==> src/rtl/fifo_sync_pkg.sv <==
// Shared types and helpers for the fifo_sync read-side packer.
package fifo_sync_pkg;

    typedef enum logic {
        FILL = 1'b0,
        HOLD = 1'b1
    } state_e;

    localparam int FIFO_DATA_W = 8;

    // Low-order mask with cnt bits set; saturates at 32 lanes.
    function automatic logic [31:0] keep_mask(input int unsigned cnt);
        logic [31:0] mask_v;
        if (cnt >= 32'd32) begin
            mask_v = 32'hFFFF_FFFF;
        end else begin
            mask_v = (32'd1 << cnt) - 32'd1;
        end
        return mask_v;
    endfunction

endpackage

==> src/rtl/fifo_sync_rd_packer.sv <==
// Reads bytes from fifo_sync and packs them LSB-first into words on a
// valid/ready stream; partial words leave on flush or idle timeout.
module fifo_sync_rd_packer
    import fifo_sync_pkg::*;
#(
    parameter int DATA_W         = FIFO_DATA_W,
    parameter int BYTES_PER_WORD = 4,
    parameter int TIMEOUT        = 16
) (
    input  logic                             clk,
    input  logic                             rst,
    input  logic                             en_i,
    output logic                             read_o,
    input  logic                             data_rd_i,
    input  logic [DATA_W-1:0]                data_i,
    input  logic                             flush_i,
    output logic [DATA_W*BYTES_PER_WORD-1:0] word_o,
    output logic [BYTES_PER_WORD-1:0]        keep_o,
    output logic                             valid_o,
    input  logic                             ready_i
);

    localparam int WORD_W = DATA_W * BYTES_PER_WORD;
    localparam int CNT_W  = $clog2(BYTES_PER_WORD + 1);
    localparam int TMO_W  = (TIMEOUT > 1) ? $clog2(TIMEOUT) : 1;
    localparam logic [CNT_W-1:0] CNT_FULL = CNT_W'(BYTES_PER_WORD);
    localparam logic [TMO_W-1:0] TMO_LAST = TMO_W'(TIMEOUT - 1);

    state_e                    state_r, state_nxt_s;
    logic [CNT_W-1:0]          cnt_r, cnt_nxt_s, cnt_inc_s;
    logic [TMO_W-1:0]          tmo_r;
    logic [WORD_W-1:0]         word_r, word_nxt_s;
    logic [BYTES_PER_WORD-1:0] keep_r, keep_nxt_s, mask_s;
    logic                      valid_r, valid_nxt_s;
    logic                      accept_s, tmo_exp_s;

    // Reset also silences the read request so the FIFO is not drained while held.
    assign read_o    = en_i && (state_r == FILL) && !rst;
    assign accept_s  = read_o && data_rd_i;
    assign cnt_inc_s = cnt_r + CNT_W'(accept_s);
    assign tmo_exp_s = (state_r == FILL) && (cnt_r != {CNT_W{1'b0}}) && (tmo_r == TMO_LAST);
    assign mask_s    = BYTES_PER_WORD'(keep_mask(32'(cnt_inc_s)));

    assign word_o  = word_r;
    assign keep_o  = keep_r;
    assign valid_o = valid_r;

    // Next-state and packing logic; a same-cycle byte lands before any flush decision.
    always_comb begin
        state_nxt_s = state_r;
        cnt_nxt_s   = cnt_r;
        word_nxt_s  = word_r;
        keep_nxt_s  = keep_r;
        valid_nxt_s = valid_r;
        case (state_r)
            FILL: begin
                if (accept_s) begin
                    for (int lane = 0; lane < BYTES_PER_WORD; lane++) begin
                        if (cnt_r == CNT_W'(lane)) begin
                            word_nxt_s[lane*DATA_W +: DATA_W] = data_i;
                        end else begin
                            word_nxt_s[lane*DATA_W +: DATA_W] = word_r[lane*DATA_W +: DATA_W];
                        end
                    end
                    cnt_nxt_s = cnt_inc_s;
                end else begin
                    cnt_nxt_s = cnt_r;
                end
                if (cnt_inc_s == CNT_FULL) begin
                    state_nxt_s = HOLD;
                    keep_nxt_s  = {BYTES_PER_WORD{1'b1}};
                    valid_nxt_s = 1'b1;
                end else if ((flush_i || tmo_exp_s) && (cnt_inc_s != {CNT_W{1'b0}})) begin
                    state_nxt_s = HOLD;
                    keep_nxt_s  = mask_s;
                    valid_nxt_s = 1'b1;
                end else begin
                    state_nxt_s = FILL;
                end
            end
            HOLD: begin
                if (ready_i) begin
                    state_nxt_s = FILL;
                    cnt_nxt_s   = {CNT_W{1'b0}};
                    word_nxt_s  = {WORD_W{1'b0}};
                    keep_nxt_s  = {BYTES_PER_WORD{1'b0}};
                    valid_nxt_s = 1'b0;
                end else begin
                    state_nxt_s = HOLD;
                end
            end
            default: begin
                state_nxt_s = FILL;
                cnt_nxt_s   = {CNT_W{1'b0}};
                word_nxt_s  = {WORD_W{1'b0}};
                keep_nxt_s  = {BYTES_PER_WORD{1'b0}};
                valid_nxt_s = 1'b0;
            end
        endcase
    end

    // State, lane count and output registers.
    always_ff @(posedge clk or posedge rst) begin
        if (rst) begin
            state_r <= FILL;
            cnt_r   <= {CNT_W{1'b0}};
            word_r  <= {WORD_W{1'b0}};
            keep_r  <= {BYTES_PER_WORD{1'b0}};
            valid_r <= 1'b0;
        end else begin
            state_r <= state_nxt_s;
            cnt_r   <= cnt_nxt_s;
            word_r  <= word_nxt_s;
            keep_r  <= keep_nxt_s;
            valid_r <= valid_nxt_s;
        end
    end

    // Idle timer: runs only while a partial word waits in FILL with no new byte.
    always_ff @(posedge clk or posedge rst) begin
        if (rst) begin
            tmo_r <= {TMO_W{1'b0}};
        end else if ((state_r != FILL) || (cnt_r == {CNT_W{1'b0}}) || accept_s || tmo_exp_s) begin
            tmo_r <= {TMO_W{1'b0}};
        end else begin
            tmo_r <= tmo_r + TMO_W'(1);
        end
    end

endmodule
==> config.mk <==
export PLATFORM = ihp-sg13g2
export DESIGN_NAME = fifo_sync_rd_packer
export DESIGN_NICKNAME = d
export VERILOG_FILES = /design/src/rtl/fifo_sync_pkg.sv /design/src/rtl/fifo_sync_rd_packer.sv
export SDC_FILE = /design/constraint.sdc
export NUM_CORES = 1
export LEC_CHECK = 0
export ABC_AREA = 1
export BUFFER_PORTS_ARGS = -buffer_cell sg13g2_buf_2
export CAP_MARGIN = 20
export CORE_ASPECT_RATIO = 1.75
export CORE_MARGIN = 24
export CORE_UTILIZATION = 30
export DETAILED_ROUTE_END_ITERATION = 8
export GPL_TIMING_DRIVEN = 0
export PLACE_DENSITY_LB_ADDON = 0.12
export SKIP_CTS_REPAIR_TIMING = 1
export SYNTH_ARGS = -nofsm -noshare
export SYNTH_HDL_FRONTEND = slang
export SYNTH_SLANG_ARGS = --single-unit
==> constraint.sdc <==
create_clock -name clk -period 3.8 [get_ports clk]
set_clock_uncertainty 0.05 [all_clocks]
set_input_delay 0.76 -clock clk [delete_from_list [all_inputs] [get_ports clk]]
set_output_delay 0.76 -clock clk [all_outputs]
set_load 0.02 [all_outputs]
# ---- Yosys cells after proc, flatten, opt, wreduce, memory -nomap -nowiden
# Index checks and enable logic that the tools add are counted.
dict set report op_classes {
  shifts 1
  n_addsub 3
  n_eq_ne 12
  n_reduce_logical 20
  n_bitwise 1
  muxes 23
}
# cell count
set ops {}
lappend ops {{two-way mux 32 bit} 2}
lappend ops {{one-hot mux 32 bit (2 select lines)} 1}
lappend ops {{two-way mux 8 bit} 4}
lappend ops {{two-way mux 4 bit} 4}
lappend ops {{AND reduction 3 bit} 4}
lappend ops {{inequality test 2 x 1 -> 1 bit (second input constant)} 4}
lappend ops {{one-hot mux 4 bit (2 select lines)} 1}
lappend ops {{equality test 3 x 2 -> 1 bit (second input constant)} 2}
lappend ops {{logical AND 1 bit} 6}
lappend ops {{two-way mux 1 bit} 6}
lappend ops {{two-way mux 3 bit} 2}
lappend ops {{one-hot mux 3 bit (2 select lines)} 1}
lappend ops {{nonzero test 3 bit} 2}
lappend ops {{adder 4 x 1 -> 4 bit (second input constant)} 1}
lappend ops {{equality test 4 bit (second input constant)} 1}
lappend ops {{logical OR 1 bit} 4}
lappend ops {{inequality test 2 bit (second input constant)} 2}
lappend ops {{one-hot mux 1 bit (2 select lines)} 2}
lappend ops {{AND reduction 2 bit} 2}
lappend ops {{<< shifter 1 x 3 -> 4 bit (first input constant)} 1}
lappend ops {{subtractor 4 x 1 -> 4 bit (second input constant)} 1}
lappend ops {{adder 3 x 1 -> 3 bit} 1}
lappend ops {{equality test 3 x 1 -> 1 bit (second input constant)} 1}
lappend ops {{equality test 3 bit (second input constant)} 1}
lappend ops {{4 further kinds} 4}
dict set report totals {
  ff_bits 45
  inputBits 14
  word_cells 69
}

# ---- Logic depth before layout (Yosys ltp)
# Gate-level depths: netlist of run 1.
dict set report logic_depth {
  word_depth 10
  mapped_depth 11
  depth_no_buf 11
}

# ---- Worst setup path before layout of run 1
# Ideal clock, no wire load.
dict set report synth_path {
  kind {in2reg}
  startpoint {in en_i}
  endpoint {reg keep_r[1], in the netlist keep_o[1]}
  arrival_ps 1572
  setup_time_ps 118
  path_slack_ps 2060
  path_stages 10
  n_path_buf 0
  required_time_ps 3632
  path_cell_list {inv_1 nor3_2 nand4_1 nand2_1 nand3_1 nand2_2 nand2_2 nand2_2 nand2_1 nand2_1}
}
dict set report synth_via {
  elab_chain_len 9
  elab_cells_between_ends 14
}
# item line
set synth_rtl {}
lappend synth_rtl {{start, declared} fifo_sync_rd_packer.sv:12} ;# input logic en_i,
lappend synth_rtl {{logical AND 1 bit * (2 in a row)} fifo_sync_rd_packer.sv:38} ;# assign read_o = en_i && (state_r == FILL) && !rst;
lappend synth_rtl {{net read_o} fifo_sync_rd_packer.sv:13} ;# output logic read_o,
lappend synth_rtl {{logical AND 1 bit *} fifo_sync_rd_packer.sv:39} ;# assign accept_s = read_o && data_rd_i;
lappend synth_rtl {{adder 3 x 1 -> 3 bit *} fifo_sync_rd_packer.sv:40} ;# assign cnt_inc_s = cnt_r + CNT_W'(accept_s);
lappend synth_rtl {{<< shifter 1 x 3 -> 4 bit} fifo_sync_pkg.sv:17} ;# mask_v = (32'd1 << cnt) - 32'd1;
lappend synth_rtl {{subtractor 4 x 1 -> 4 bit} fifo_sync_pkg.sv:17}
lappend synth_rtl {{two-way mux 4 bit} fifo_sync_rd_packer.sv:73} ;# end else if ((flush_i || tmo_exp_s) && (cnt_inc_s != {CNT_W{1'b0}})) begin
lappend synth_rtl {{two-way mux 4 bit} fifo_sync_rd_packer.sv:69} ;# if (cnt_inc_s == CNT_FULL) begin
lappend synth_rtl {{one-hot mux 4 bit (2 select lines)} fifo_sync_rd_packer.sv:55} ;# case (state_r)
lappend synth_rtl {{end signal, assigned} fifo_sync_rd_packer.sv:108} ;# keep_r <= {BYTES_PER_WORD{1'b0}};
lappend synth_rtl {{end signal, assigned} fifo_sync_rd_packer.sv:114} ;# keep_r <= keep_nxt_s;
lappend synth_rtl {{end, declared} fifo_sync_rd_packer.sv:33} ;# logic [BYTES_PER_WORD-1:0] keep_r, keep_nxt_s, mask_s;
# The timed path passes the listed nets; every way through them passes the cells marked *. The select of a mux whose other input is x is not followed.
# A chain may end at the register's enable or synchronous reset.

# ---- Final worst setup path of run 1
dict set report layout_path {
  startpoint {in rst}
  endpoint {reg word_r[26], in the netlist word_o[26]}
}
dict set report layout_via {
  elab_chain_len 5
}
# item line
set layout_rtl {}
lappend layout_rtl {{start, declared} fifo_sync_rd_packer.sv:11} ;# input logic rst,
lappend layout_rtl {{logical NOT 1 bit (no source line)} n/a}
lappend layout_rtl {{logical AND 1 bit} fifo_sync_rd_packer.sv:38}
lappend layout_rtl {{logical AND 1 bit} fifo_sync_rd_packer.sv:39}
lappend layout_rtl {{inequality test 2 bit (no source line)} n/a}
lappend layout_rtl {{AND reduction 3 bit (no source line)} n/a}
lappend layout_rtl {{end signal, assigned} fifo_sync_rd_packer.sv:107} ;# word_r <= {WORD_W{1'b0}};
lappend layout_rtl {{end signal, assigned} fifo_sync_rd_packer.sv:113} ;# word_r <= word_nxt_s;
lappend layout_rtl {{end, declared} fifo_sync_rd_packer.sv:32} ;# logic [WORD_W-1:0] word_r, word_nxt_s;
# Every way passes these cells.

==> run_results.csv, run 1 <==
group,metric,value,unit
drt,dr_wl_metal3,3.37,mm
place,io_buffers,51,
global_route,grt_max_degree,9,
critical_path,reg2reg_to,"word_o[26]$_DFFE_PP0P_",
finish,regArea,2200,um2
critical_path,cp-start-kind,"primary input",
cts,htreeDepth,3,
timing,setup_slack,1800,ps
timing,fin_crit,2000,ps
timing,finalHoldViolations,0,
timing,maxSlewHeadroom,89.9,%
drt,wl_metal2,4.37,mm
synth,ys_warn_count,1,
finish,multiInputGateArea,1150,um2
global_route,grt.total_usage,4.48,%
synth,netlist_instances,201,
critical_path,worst_ep_required_time,3790,ps
timing,holdWs,221,ps
drt,dr.first_iter.drc_count,82,
cts,cts_root_buffer,"buf_8",
finish,fillers,760,
synth,synth_nets,215,
critical_path,reg2reg_depth,8,
timing,tightest_slew,253,ps
place,hpwlAfterDp,6.16,mm
global_route,gr-total-overflow,0,
synth,synth_top_area_share,63.0,%
synth,syn_avg_cell_area,17.4,um2
min_path,min_from,"tmo_r[0]$_DFF_PP0_",
drt,drtPass1Iterations,4,
floorplan,ios,52,
critical_path,r2r-start,"state_r$_DFF_PP0_",
global_route,grt_pass1_wl,11.9,mm
critical_path,critical_path.max_fanout,8,
finish,syn_to_final_growth,22.4,%
timing,rsz0062_at_grt,"false",
critical_path,reg2reg_slack,2200,ps
timing,tns,0,ps
floorplan,die_y,191,um
synth,ys_seq_elements,45,
critical_path,worst_path_max_delay_cell,"nand3_1",
synth,synth.area.top_cells,"dfrbpq_1, nand2_1, o21ai_1, nand2_2, inv_1",
drt,routed-wl-metal4,13,um
synth,yosysUniqueCellTypes,19,
synth,synth_top_area_cell,"dfrbpq_1",
drt,ant_nets,0,
finish,final_layout_size_suffix_gt1_share,27.4,%
min_path,hold_depth,1,
critical_path,path_cells,"buf_2 > nor2_2 > nand3_1 > nand2_2 > buf_1 > nand2_2 > buf_4 > buf_1 > o21ai_1",
critical_path,endpoint_kind,"register",
floorplan,taps,0,
synth,synth_common_cells,"nand2_1, dfrbpq_1, o21ai_1",
cts,clock_latency,170,ps
drt,drc,0,
drt,wl_per_cell,28.0,um
timing,period_share,52.8,%
floorplan,initial_core_util,30.7,%
cts,numCtsBuffers,9,
place,place_congestion,0.512,
outcome,status,"finished clean",
finish,final_util,37.6,%
synth,ys_seq_area_share,63.0,%
cts,cts_tree,"built",
power,leakage,461,nW
drt,routed-via-count,1595,
global_route,grt_pass1_vias,1777,
global_route,antenna_found_initial,0,
drt,finalWirelength,7.75,mm
critical_path,critPathBufInv,4,
cts,clkTransAtPathRegs,30,ps
critical_path,crit_family,"simple AND/OR/NAND/NOR gates",
timing,maxSlewViolCount,0,
job,cap_viol_max_count,0,
power,power,1.80,mW
timing,max_freq,0.499,GHz
critical_path,worstPathArrival,1990,ps
place,dp_worst_setup_slack,1600,ps
power,ir_drop,3.53,mV
synth,syn-cell-area,3500,um2
floorplan,fp-row-count,37,
power,p_per_area,420,nW/um2
floorplan,placeableCoreArea,11400,um2
drt,via_per_inst,5.76,
finish,num-nets-final,290,
min_path,hold_end,"tmo_r[0]$_DFF_PP0_",
synth,ys.flop_type,"dfrbpq_1",
floorplan,die_width,130,um
min_path,worst_hold_path_type,"register to register",
cts,max-clock-path-buffers,2,
critical_path,crit_type,"primary input to register",
timing,drv_fanout,0,
finish,n_antenna_cell,0,
synth,synth.most_common_cell,"nand2_1",
timing,setup_viol_count_final,0,
cts,clock_sinks,45,
floorplan,die_area,24700,um2
critical_path,slowest_delay,230,ps
==> metrics by stage <==
stage          instances  cell area, um2
2_1_floorplan        201            3500
3_3_place_gp         252            3960
3_5_place_dp         265            4060
4_1_cts              277            4290
5_1_grt              277            4290
6_report             277            4290
==> worst max-delay path by stage <==
stage	startpoint	endpoint	cells past startpoint
final	rst	word_o[26]$_DFFE_PP0P_	9
after global routing	rst	word_o[3]$_DFFE_PP0P_	9
after floorplan	rst	cnt_r[0]$_DFFE_PP0P_	1
after global placement	rst	word_o[0]$_DFFE_PP0P_	2
after CTS	rst	word_o[3]$_DFFE_PP0P_	9
after detailed placement	rst	word_o[2]$_DFFE_PP0P_	9
==> layout by cell type (no fill, tap or decap) <==
cell / n
nand2b_1: 1
nor2b_2: 1
nor3_1: 3
nand3_1: 7
nand2_2: 8
buf_8: 9
buf_4: 4
nand4_1: 2
buf_1: 14
a21oi_1: 3
o21ai_1: 40
nor2_1: 7
dfrbpq_1: 45
a22oi_1: 1
inv_1: 16
nor2b_1: 1
nand2_1: 61
buf_2: 51
nor3_2: 1
nor2_2: 1
inv_2: 1
==> logic make-up (layout without fill, tap and decap cells) <==
logic type,count (synthesis),after routing,synth area share (%)
AO/OA/AOI/OAI,44,44,11.5
flip-flops,45,45,63.0
AND/OR/NAND/NOR,93,93,21.5
buffers and inverters,19,95,4.10
==> sequential cells by signal (all words and copies together), names as in the netlist <==
signal / flops
word_o: 32
state_r: 1
keep_o: 4
cnt_r: 3
valid_o: 1
tmo_r: 4
==> final cells by class <==
class                           instances  area share (%)
Buffer                                  5            1.52
Clock buffer                            9            4.95
Clock inverter                          3           0.381
Inverter                               14            1.82
Multi-Input combinational cell        137            26.9
Sequential cell                        45            51.4
Timing Repair Buffer                   64            13.0
==> metal layers <==
metal / vias to the layer above / part of all wire [%] / track usage [%]
Metal1: 852 / - / -
Metal5: - / 0 / 0
Metal3: 4 / 44 / 7.01
Metal4: 0 / 0.17 / 0
Metal2: 739 / 56 / 11.5
==> where the power goes <==
group / switching (mW) / internal, mW / total (mW)
Clock: 0.120 / 0.176 / 0.296
Sequential: 0.0646 / 0.903 / 0.968
Combinational: 0.346 / 0.190 / 0.536
Total: 0.530 / 1.27 / 1.80
(Power assumes the default switching activity.)
==> run 2: changes to the inputs <==
- ABC_AREA: 1 -> 0
- clock period: 3.8 -> 1.84 ns (I/O delays scaled with it)
==> run 2 against run 1 <==
Net effect:
- synthesized cell count decreased by 23%
- clock power increased by 110%
- non-clock buffer count unchanged
- cell count decreased by 17%
- critical path type is now primary input to async pin
- critical endpoint is now word_o[25]$_DFFE_PP0P_
==> run_results.csv, run 2 <==
group,metric,value,unit
critical_path,slowest_delay,270,ps
timing,maxSlewViolCount,0,
floorplan,ios,52,
drt,wl_per_cell,33.3,um
timing,setup_viol_count_final,0,
finish,syn_to_final_growth,21.6,%
synth,syn-cell-area,3580,um2
cts,cts_tree,"built",
drt,drc,0,
floorplan,die_y,192,um
cts,clkTransAtPathRegs,30,ps
timing,maxSlewHeadroom,85.8,%
job,cap_viol_max_count,0,
drt,routed-wl-metal4,63,um
critical_path,endpoint_kind,"async pin",
critical_path,critical_path.max_fanout,8,
place,io_buffers,51,
drt,ant_nets,0,
finish,final_cell_mix,"buf_2, dfrbpq_1, mux2_1, buf_1",
synth,synth.most_common_cell,"dfrbpq_1",
global_route,gr-total-overflow,0,
synth,syn_avg_cell_area,23.1,um2
critical_path,worst_path_max_delay_cell,"buf_1",
synth,synth_common_cells,"dfrbpq_1, mux2_1, nor2_1",
power,sequentialPowerShare,51.9,%
timing,fin_crit,1490,ps
place,dpl.cell_count,217,
critical_path,critPathBufInv,6,
outcome,status,"finished clean",
global_route,antenna_found_initial,0,
synth,ys_seq_area_share,61.6,%
global_route,grt_pass1_wl,11.4,mm
finish,largest_reg_flops,32,
synth,ys_seq_elements,45,
critical_path,crit_type,"primary input to async pin",
power,swShare,26.7,%
place,place_congestion,0.545,
drt,routed-via-count,1410,
timing,period_share,80.8,%
cts,htreeDepth,3,
synth,synth_top_area_cell,"dfrbpq_1",
critical_path,cp-start-kind,"primary input",
timing,drv_fanout,0,
floorplan,die_width,131,um
cts,max-clock-path-buffers,2,
synth,synth.area.top_cells,"dfrbpq_1, mux2_1, nor2_1, nor2b_1, xnor2_1",
cts,cts_root_buffer,"buf_8",
power,p_clk_share,15.7,%
power,ir_drop,7.86,mV
floorplan,placeableCoreArea,11500,um2
synth,ys_warn_count,1,
place,hpwlAfterDp,5.94,mm
drt,dr_wl_metal3,3.44,mm
global_route,grt.total_usage,4.35,%
global_route,grt_max_degree,9,
timing,tightest_slew,357,ps
finish,n_antenna_cell,0,
power,combPwrFrac,32.3,%
power,internal_power,2.85,mW
floorplan,fp-row-count,37,
drt,via_per_inst,6.16,
timing,tns,0,ps
floorplan,initial_core_util,31.2,%
critical_path,worstPathArrival,1420,ps
finish,final_common_cell,"buf_2",
timing,finalHoldViolations,0,
power,p_per_area,896,nW/um2
drt,wl_metal2,4.12,mm
global_route,grt_pass1_vias,1506,
finish,instances_no_fill,229,
cts,numCtsBuffers,9,
timing,rsz0062_at_grt,"false",
critical_path,crit_family,"buffers and inverters",
synth,ys.flop_type,"dfrbpq_1",
synth,synth_nets,169,
drt,dr.first_iter.drc_count,65,
drt,drtPass1Iterations,5,
critical_path,path_cells,"buf_2 > inv_1 > buf_1 > buf_1 > buf_1 > buf_1",
power,power_switching,1.04,mW
critical_path,worst_ep_required_time,1770,ps
drt,finalWirelength,7.62,mm
timing,max_freq,0.672,GHz
critical_path,critical_path.most_common_cell,"buf_1",
cts,clock_latency,170,ps
synth,yosysUniqueCellTypes,25,
min_path,worst_hold_path_type,"register to register",
floorplan,die_area,25100,um2
synth,synth_top_area_share,61.6,%
finish,num-nets-final,242,
cts,clock_sinks,45,
finish,final_layout_size_suffix_gt1_share,31.0,%
power,leakage,471,nW
synth,netlist_instances,155,
floorplan,taps,0,
[run 2: power groups by stage]
stage | registers (mW) | logic (mW) | clock network [mW]
after floorplan | 2.20 | 0.624 | 0
after global placement | 2.03 | 1.24 | 0
after detailed placement | 2.04 | 1.28 | 0
after CTS | 2.03 | 1.29 | 0.628
after global routing | 2.06 | 1.37 | 0.664
final | 2.02 | 1.26 | 0.614
[run 2: cell families (layout without fill, tap and decap cells)]
kind of cell | count (synthesis) | in the layout | synth area share (%)
DFF | 45 | 45 | 61.6
and+or+nand+nor | 41 | 41 | 10.1
muxes | 35 | 35 | 17.8
AOI/OAI and AO/OA | 16 | 16 | 4.92
buffers and inverters | 13 | 87 | 3.50
xor gates and xnor gates | 5 | 5 | 2.03
[run 2: worst reg2reg max path, stage delays in order (launching register included)]
cell and delay (ps):
dfrbpq_1 180, buf_4 90, buf_1 150, nand2_1 80
nor4_1 240, a21oi_1 90, a221oi_1 160, buf_4 160
mux2_1 160
[run 2: cell type report]
class,instances,area (um2)
timing repair buffer,62,543
clock buffer,9,212
inverter,6,32.7
clock inverter,3,16.3
buffer,7,92.5
fill,725,7130
multi-input combinational,97,1250
sequential,45,2200
[run 2: layer usage]
metal | vias up | GRT usage (%) | part of all wire (%)
Metal3 | 11 | 7.03 | 45
Metal5 | - | 0 | 0
Metal4 | 0 | 0 | 0.83
Metal2 | 688 | 10.8 | 54
Metal1 | 711 | - | -
[run 2: path summary, 6_finish.rpt]
check | to | slack (ps) | cells after the start | from
worst max-delay path | word_o[25]$_DFFE_PP0P_ | 350 | 6 | rst
worst min-delay path | tmo_r[0]$_DFF_PP0_ | 240 | 1 | tmo_r[0]$_DFF_PP0_
worst max register to register | keep_o[2]$_DFFE_PP0P_ | 370 | 8 | cnt_r[1]$_DFFE_PP0P_
worst min register to register | tmo_r[0]$_DFF_PP0_ | 240 | 1 | tmo_r[0]$_DFF_PP0_
max in group clk | keep_o[2]$_DFFE_PP0P_ | 370 | 8 | cnt_r[1]$_DFFE_PP0P_
min in group asynchronous | valid_o$_DFFE_PP0P_ | 550 | 3 | rst
[run 2: stage by stage]
stage	setup WS, ps	instance area (um2)	util (%)	hold WS [ps]	total power [mW]
2_1_floorplan	429	3580	-	218	2.83
3_3_place_gp	42.5	4040	35.2	230	3.27
3_5_place_dp	139	4120	35.9	238	3.32
4_1_cts	315	4350	37.9	247	3.95
5_1_grt	222	4350	37.9	271	4.09
6_report	353	4350	37.9	244	3.90
